==> config.mk <==
export PLATFORM = ihp-sg13g2
export DESIGN_NAME = block_sum_encoder
export DESIGN_NICKNAME = d
export VERILOG_FILES = /design/src/rtl/img_pkg.sv /design/src/rtl/line_pair_ram.sv /design/src/rtl/block_sum_encoder.sv
export SDC_FILE = /design/constraint.sdc
export NUM_CORES = 2
export LEC_CHECK = 0
export BUFFER_PORTS_ARGS = -buffer_cell sg13g2_buf_2
export CORE_ASPECT_RATIO = 0.8
export CORE_MARGIN = 25
export CORE_UTILIZATION = 67
export CTS_BUF_LIST = sg13g2_buf_8
export CTS_CLUSTER_SIZE = 5
export DETAILED_ROUTE_END_ITERATION = 10
export PLACE_DENSITY = 0.88
export SKIP_LAST_GASP = 1
export SLEW_MARGIN = 10
export SYNTH_ARGS = -nofsm -noshare
export SYNTH_HDL_FRONTEND = slang
export SYNTH_HIERARCHICAL = 1
export SYNTH_SLANG_ARGS = --single-unit
==> constraint.sdc <==
create_clock -name clk -period 3.8 [get_ports clk]
set_input_delay 0.95 -clock clk [delete_from_list [all_inputs] [get_ports clk]]
set_output_delay 0.95 -clock clk [all_outputs]
set_load 0.1 [all_outputs]
==> src/rtl/img_pkg.sv <==
// rtl/img_pkg.sv - shared image geometry, pixel/sum typedefs and helpers
package img_pkg;

    localparam int DEF_H_ACTIVE = 640;
    localparam int DEF_V_ACTIVE = 480;
    localparam int DEF_PIX_W    = 8;

    // Block grid of the default frame (2x2 pixel blocks).
    localparam int BLK_W = DEF_H_ACTIVE / 2;
    localparam int BLK_H = DEF_V_ACTIVE / 2;

    typedef logic [DEF_PIX_W-1:0] pix_t;
    typedef logic [DEF_PIX_W:0]   pair_t;
    typedef logic [DEF_PIX_W+1:0] bsum_t;

    // Address width for a memory of n entries, never less than one bit.
    function automatic int clog2_min1(input int n);
        return (n <= 2) ? 1 : $clog2(n);
    endfunction

endpackage

==> src/rtl/line_pair_ram.sv <==
// rtl/line_pair_ram.sv - single-port synchronous RAM holding one line of horizontal pixel pairs
module line_pair_ram
    import img_pkg::*;
#(
    parameter int DEPTH = BLK_W,
    parameter int WIDTH = $bits(pair_t),
    parameter int AW    = clog2_min1(DEPTH)
) (
    input  logic             clk,
    input  logic             we,
    input  logic [AW-1:0]    addr,
    input  logic [WIDTH-1:0] din,
    output logic [WIDTH-1:0] q
);

    logic [WIDTH-1:0] r_mem [DEPTH];

    // Write on we; q always reflects the last addressed word, so it holds while addr holds.
    always_ff @(posedge clk) begin
        if (we) begin
            r_mem[addr] <= din;
        end
        q <= r_mem[addr];
    end

endmodule

==> src/rtl/block_sum_encoder.sv <==
// rtl/block_sum_encoder.sv - 2x2 block-sum encoder for a raster gray pixel stream (optional FRAME_SYNC_EN)
module block_sum_encoder
    import img_pkg::*;
#(
    parameter int H_ACTIVE = DEF_H_ACTIVE,
    parameter int V_ACTIVE = DEF_V_ACTIVE,
    parameter int PIX_W    = DEF_PIX_W
) (
    input  logic             clk,
    input  logic             rst,
    input  logic             ce,
    input  logic [PIX_W-1:0] gray_int,
`ifdef FRAME_SYNC_EN
    input  logic             sof,
`endif
    output logic [PIX_W+1:0] block_sum,
    output logic             block_valid,
    output logic [8:0]       block_x,
    output logic [7:0]       block_y,
    output logic             frame_done
);

    localparam int         RAM_DEPTH = H_ACTIVE / 2;
    localparam int         RAM_AW    = clog2_min1(RAM_DEPTH);
    localparam logic [9:0] COL_LAST  = 10'(H_ACTIVE - 1);
    localparam logic [8:0] ROW_LAST  = 9'(V_ACTIVE - 1);

    logic [9:0]        r_col;
    logic [8:0]        r_row;
    logic [PIX_W-1:0]  r_p_even;

    logic [PIX_W:0]    w_pair;
    logic [PIX_W:0]    w_ram_q;
    logic [RAM_AW-1:0] w_ram_addr;
    logic              w_ram_we;
    logic              w_sof;
    logic              w_col_last;
    logic              w_row_last;
    logic              w_blk_done;

`ifdef FRAME_SYNC_EN
    assign w_sof = ce && sof;
`else
    assign w_sof = 1'b0;
`endif

    assign w_pair     = {1'b0, r_p_even} + {1'b0, gray_int};
    assign w_col_last = (r_col == COL_LAST);
    assign w_row_last = (r_row == ROW_LAST);
    // Column pair index is the same for the even and odd pixel, so the read issued on the
    // even column stays on the RAM output through the odd column regardless of ce gaps.
    assign w_ram_addr = RAM_AW'(r_col[9:1]);
    assign w_ram_we   = ce && !w_sof && !r_row[0] && r_col[0];
    assign w_blk_done = ce && !w_sof && r_row[0] && r_col[0];

    line_pair_ram #(
        .DEPTH (RAM_DEPTH),
        .WIDTH (PIX_W + 1),
        .AW    (RAM_AW)
    ) u_line_pair_ram (
        .clk  (clk),
        .we   (w_ram_we),
        .addr (w_ram_addr),
        .din  (w_pair),
        .q    (w_ram_q)
    );

    // Raster position counters and the even-column pixel latch; sof restarts at (0,0).
    always_ff @(posedge clk) begin
        if (!rst) begin
            r_col    <= '0;
            r_row    <= '0;
            r_p_even <= '0;
        end else if (w_sof) begin
            r_col    <= 10'd1;
            r_row    <= '0;
            r_p_even <= gray_int;
        end else if (ce) begin
            if (!r_col[0]) begin
                r_p_even <= gray_int;
            end
            if (w_col_last) begin
                r_col <= '0;
                r_row <= w_row_last ? 9'd0 : r_row + 9'd1;
            end else begin
                r_col <= r_col + 10'd1;
            end
        end
    end

    // Registered block output: sum of upper pair from the line RAM and the current lower pair.
    always_ff @(posedge clk) begin
        if (!rst) begin
            block_sum   <= '0;
            block_valid <= 1'b0;
            block_x     <= '0;
            block_y     <= '0;
            frame_done  <= 1'b0;
        end else begin
            block_valid <= w_blk_done;
            frame_done  <= w_blk_done && w_col_last && w_row_last;
            if (w_blk_done) begin
                block_sum <= {1'b0, w_ram_q} + {1'b0, w_pair};
                block_x   <= r_col[9:1];
                block_y   <= r_row[8:1];
            end
        end
    end

endmodule

==> flow_summary.toml <==
[global_routing]
grt_usage = 0.168
overflow = 0
grt_antenna_before_repair = 6
grt_pass1_wl_mm = 851
grt_max_degree = 17
grt_pass1_vias = 95400

[synth]
synth.distinct_cells = 44
synth_comb_area_leader = "multiplexers"
synth-compound-area-share = 0.0235
netlist_instances = 9473
synth_flop_cell = "dfrbpq_1"
yosysWarnings = 4
ys_top_cells_by_count = "2,991 x mux2_1, 2,945 x dfrbpq_1, 653 x mux4_1, 414 x buf_4, 366 x buf_1"
synthMuxAreaShare = 0.310
ys_seq_area_frac = 0.564
synth-simple-area-share = 0.0385
ys_top_cells_by_area = "dfrbpq_1 56%, mux2_1 21%, mux4_1 9.7%, buf_4 2.4%, buf_8 1.8%"
netlist_area_um2 = 256000
synth_top_area_frac = 0.564
postSynthAreaPerCell_um2 = 27.0
ys_seq_elements = 2945
synth.largest_area_cell = "dfrbpq_1"
yosysMostFrequentCell = "mux2_1"
synth-xor-area-share = 0.00221

[clock_network]
hold_buffers = 0
numCtsBuffers = 734
clk_latency_ns = 0.56
cts_setup_buffers = 0
cts.repair.resized = 0
cts.reportedPaths.clkPinSlew_ns = 0.03
cts_buffer_depth = 4
cts-root-buf = "buf_8"
tritoncts = "built"
clock-sinks = 2945
htreeDepth = 7

[die]
core_um2 = 378000
ioPinCount = 40
tap_cells = 0
rows = 145
die-area_um2 = 446000
die_h_um = 603
initial_utilization = 0.676
die_w_um = 741

[timing]
setup_viol = 0
timing.fmax_mhz = 285
timing.setup.tns_ns = 0
relSlewSlack = 0.602
drv_fanout = 2
tightest_slew_ns = 0.998
slew_violations = 0
fin_skew_ns = 0.0229
fin_crit_ns = 3.51
rsz0062_at_grt = "no"
period_share = 0.925
finalHoldViolations = 0

[run_status]
violations = "max-fanout violations"
status = "complete, but fails checks"

[setup_path]
worstPathMaxFanout = 8
cp_top_family = "simple AND/OR/NAND/NOR gates"
start_kind = "flop"
crit_type = "reg2reg"
crit_chain = "buf_8 -> buf_2 -> buf_1 -> mux4_1 -> a22oi_1 -> a21oi_1 -> a221oi_1 -> nand4_1 -> or4_1"
max_stage_delay_ns = 0.56
worst-path-buf-inv = 3
worstPathRequired_ns = 4.18
slowest_stage = "nand4_1"
arrival_ns = 3.90
crit_path_end_kind = "flop"

[run]
drv_cap = 0

[worst_hold_path]
hp-class = "reg2reg"

[pwr]
power_frac_comb = 0.051
power.total_mw = 70.2
power.internal_mw = 58.5
power_density_nw_per_um2 = 240
switchingPower_mw = 11.7
clkPwrFrac = 0.348
seq_power_share = 0.601
p_sw_frac = 0.167
p_leak_nw = 7580
ir_worst_vdd_v = 0.00525

[layout]
stdcell_count = 13600
drive_gt1_frac = 0.0812
final_util = 0.772
synthToLayoutAreaGrowth_pct = 14.2
final_nets = 13600
fill_cells = 12700

[routing]
drtAntennaViolNets = 0
routed_via_density = 6.80
wl_mm = 604
drc = 0
vias = 92800
drt_first_pass_iters = 5
drt-initial-drc-count = 7941
wl_per_cell_um = 44.3

[placed_design]
dp.cells = 12900
gp_congestion = 0.559
dp_hpwl_mm = 454
io_buffers = 39
## layout by cell type, fill, tap and decap left out, types with 12 or more instances in the layout
cell	n
nor2_2	12
a221oi_1	64
and2_1	48
o21ai_1	185
nor3_1	25
inv_1	21
nand3_1	128
and4_1	13
nand4_1	65
a21o_1	19
nand2_1	290
a22oi_1	205
a21oi_1	98
or2_1	19
nor4_1	18
mux2_1	2991
tiehi	2945
nor2_1	294
buf_2	220
dfrbpq_1	2945
mux4_1	653
buf_1	1247
nand2b_1	178
nor2b_1	17
buf_8	808
buf_4	40
xnor2_1	28
## power groups by stage
stage,registers [mW],logic [mW],clock network [mW]
finish,42.2,3.57,24.4
global placement,42.6,3.27,0
floorplan,42.5,2.32,0
detailed placement,42.6,3.36,0
CTS,42.2,3.40,24.1
global route,42.2,3.78,25.4
## through the flow
| step | instance area (um2) | hold slack (ns) | setup WS (ns) |
|---|---|---|---|
| 6_report | 292000 | 0.296 | 0.286 |
| 5_1_grt | 292000 | 0.313 | 0.249 |
| 4_1_cts | 292000 | 0.298 | 0.333 |
| 3_5_place_dp | 274000 | 0.290 | 0.0665 |
| 3_3_place_gp | 274000 | 0.286 | 0.199 |
| 2_1_floorplan | 277000 | 0.292 | 1.22 |
## final timing paths
path	cells after the start	end	from	slack [ns]
setup / recovery	9	u_line_pair_ram/q[8]	r_col[2]	0.29
hold / removal	2	block_sum[7]	block_sum[7]	0.30
setup reg to reg	9	u_line_pair_ram/q[8]	r_col[2]	0.29
hold reg to reg	2	block_sum[7]	block_sum[7]	0.30
## area by class of cell
class	count	area, um2	share of cell area
Sequential cell	2945	144000	0.494
Tie cell	2945	21400	0.0732
Clock buffer	785	18500	0.0634
Antenna cell	5	27.2	0.0000932
Inverter	24	143	0.000491
Multi-Input combinational cell	5409	95600	0.327
Timing Repair Buffer	1530	12200	0.0417
## registers in the layout, summed over array words and instances (netlist names)
name	flops
block_sum	10
block_valid	1
block_x	9
block_y	8
frame_done	1
r_col	10
r_p_even	8
r_row	9
u_line_pair_ram/q	9
u_line_pair_ram/r_mem	2880
## logic make-up (layout without fill, tap and decap cells)
kind of cell,after synthesis,count (layout)
muxes,3644,3644
and+or+nand+nor,1151,1151
other,2,2950
AOI/OAI and AO/OA,575,575
DFF,2945,2945
buffers and inverters,1117,2339
xor gates and xnor gates,39,39
## worst min-delay path: stages, from the launching register on
cell	delay, ns
dfrbpq_1	0.18
nand2_1	0.03
a21oi_1	0.05
## per-layer routing
layer   vias to the layer above  part of all wire  routed length (um)  track usage
Metal1                    43100                 -                   -            -
Metal5                        -             0.014                8510      0.00715
Metal2                    44800              0.47              281000        0.378
Metal4                      302             0.076               45700       0.0210
Metal3                     4649              0.45              269000        0.275
Power figures use the tool's default switching activity.
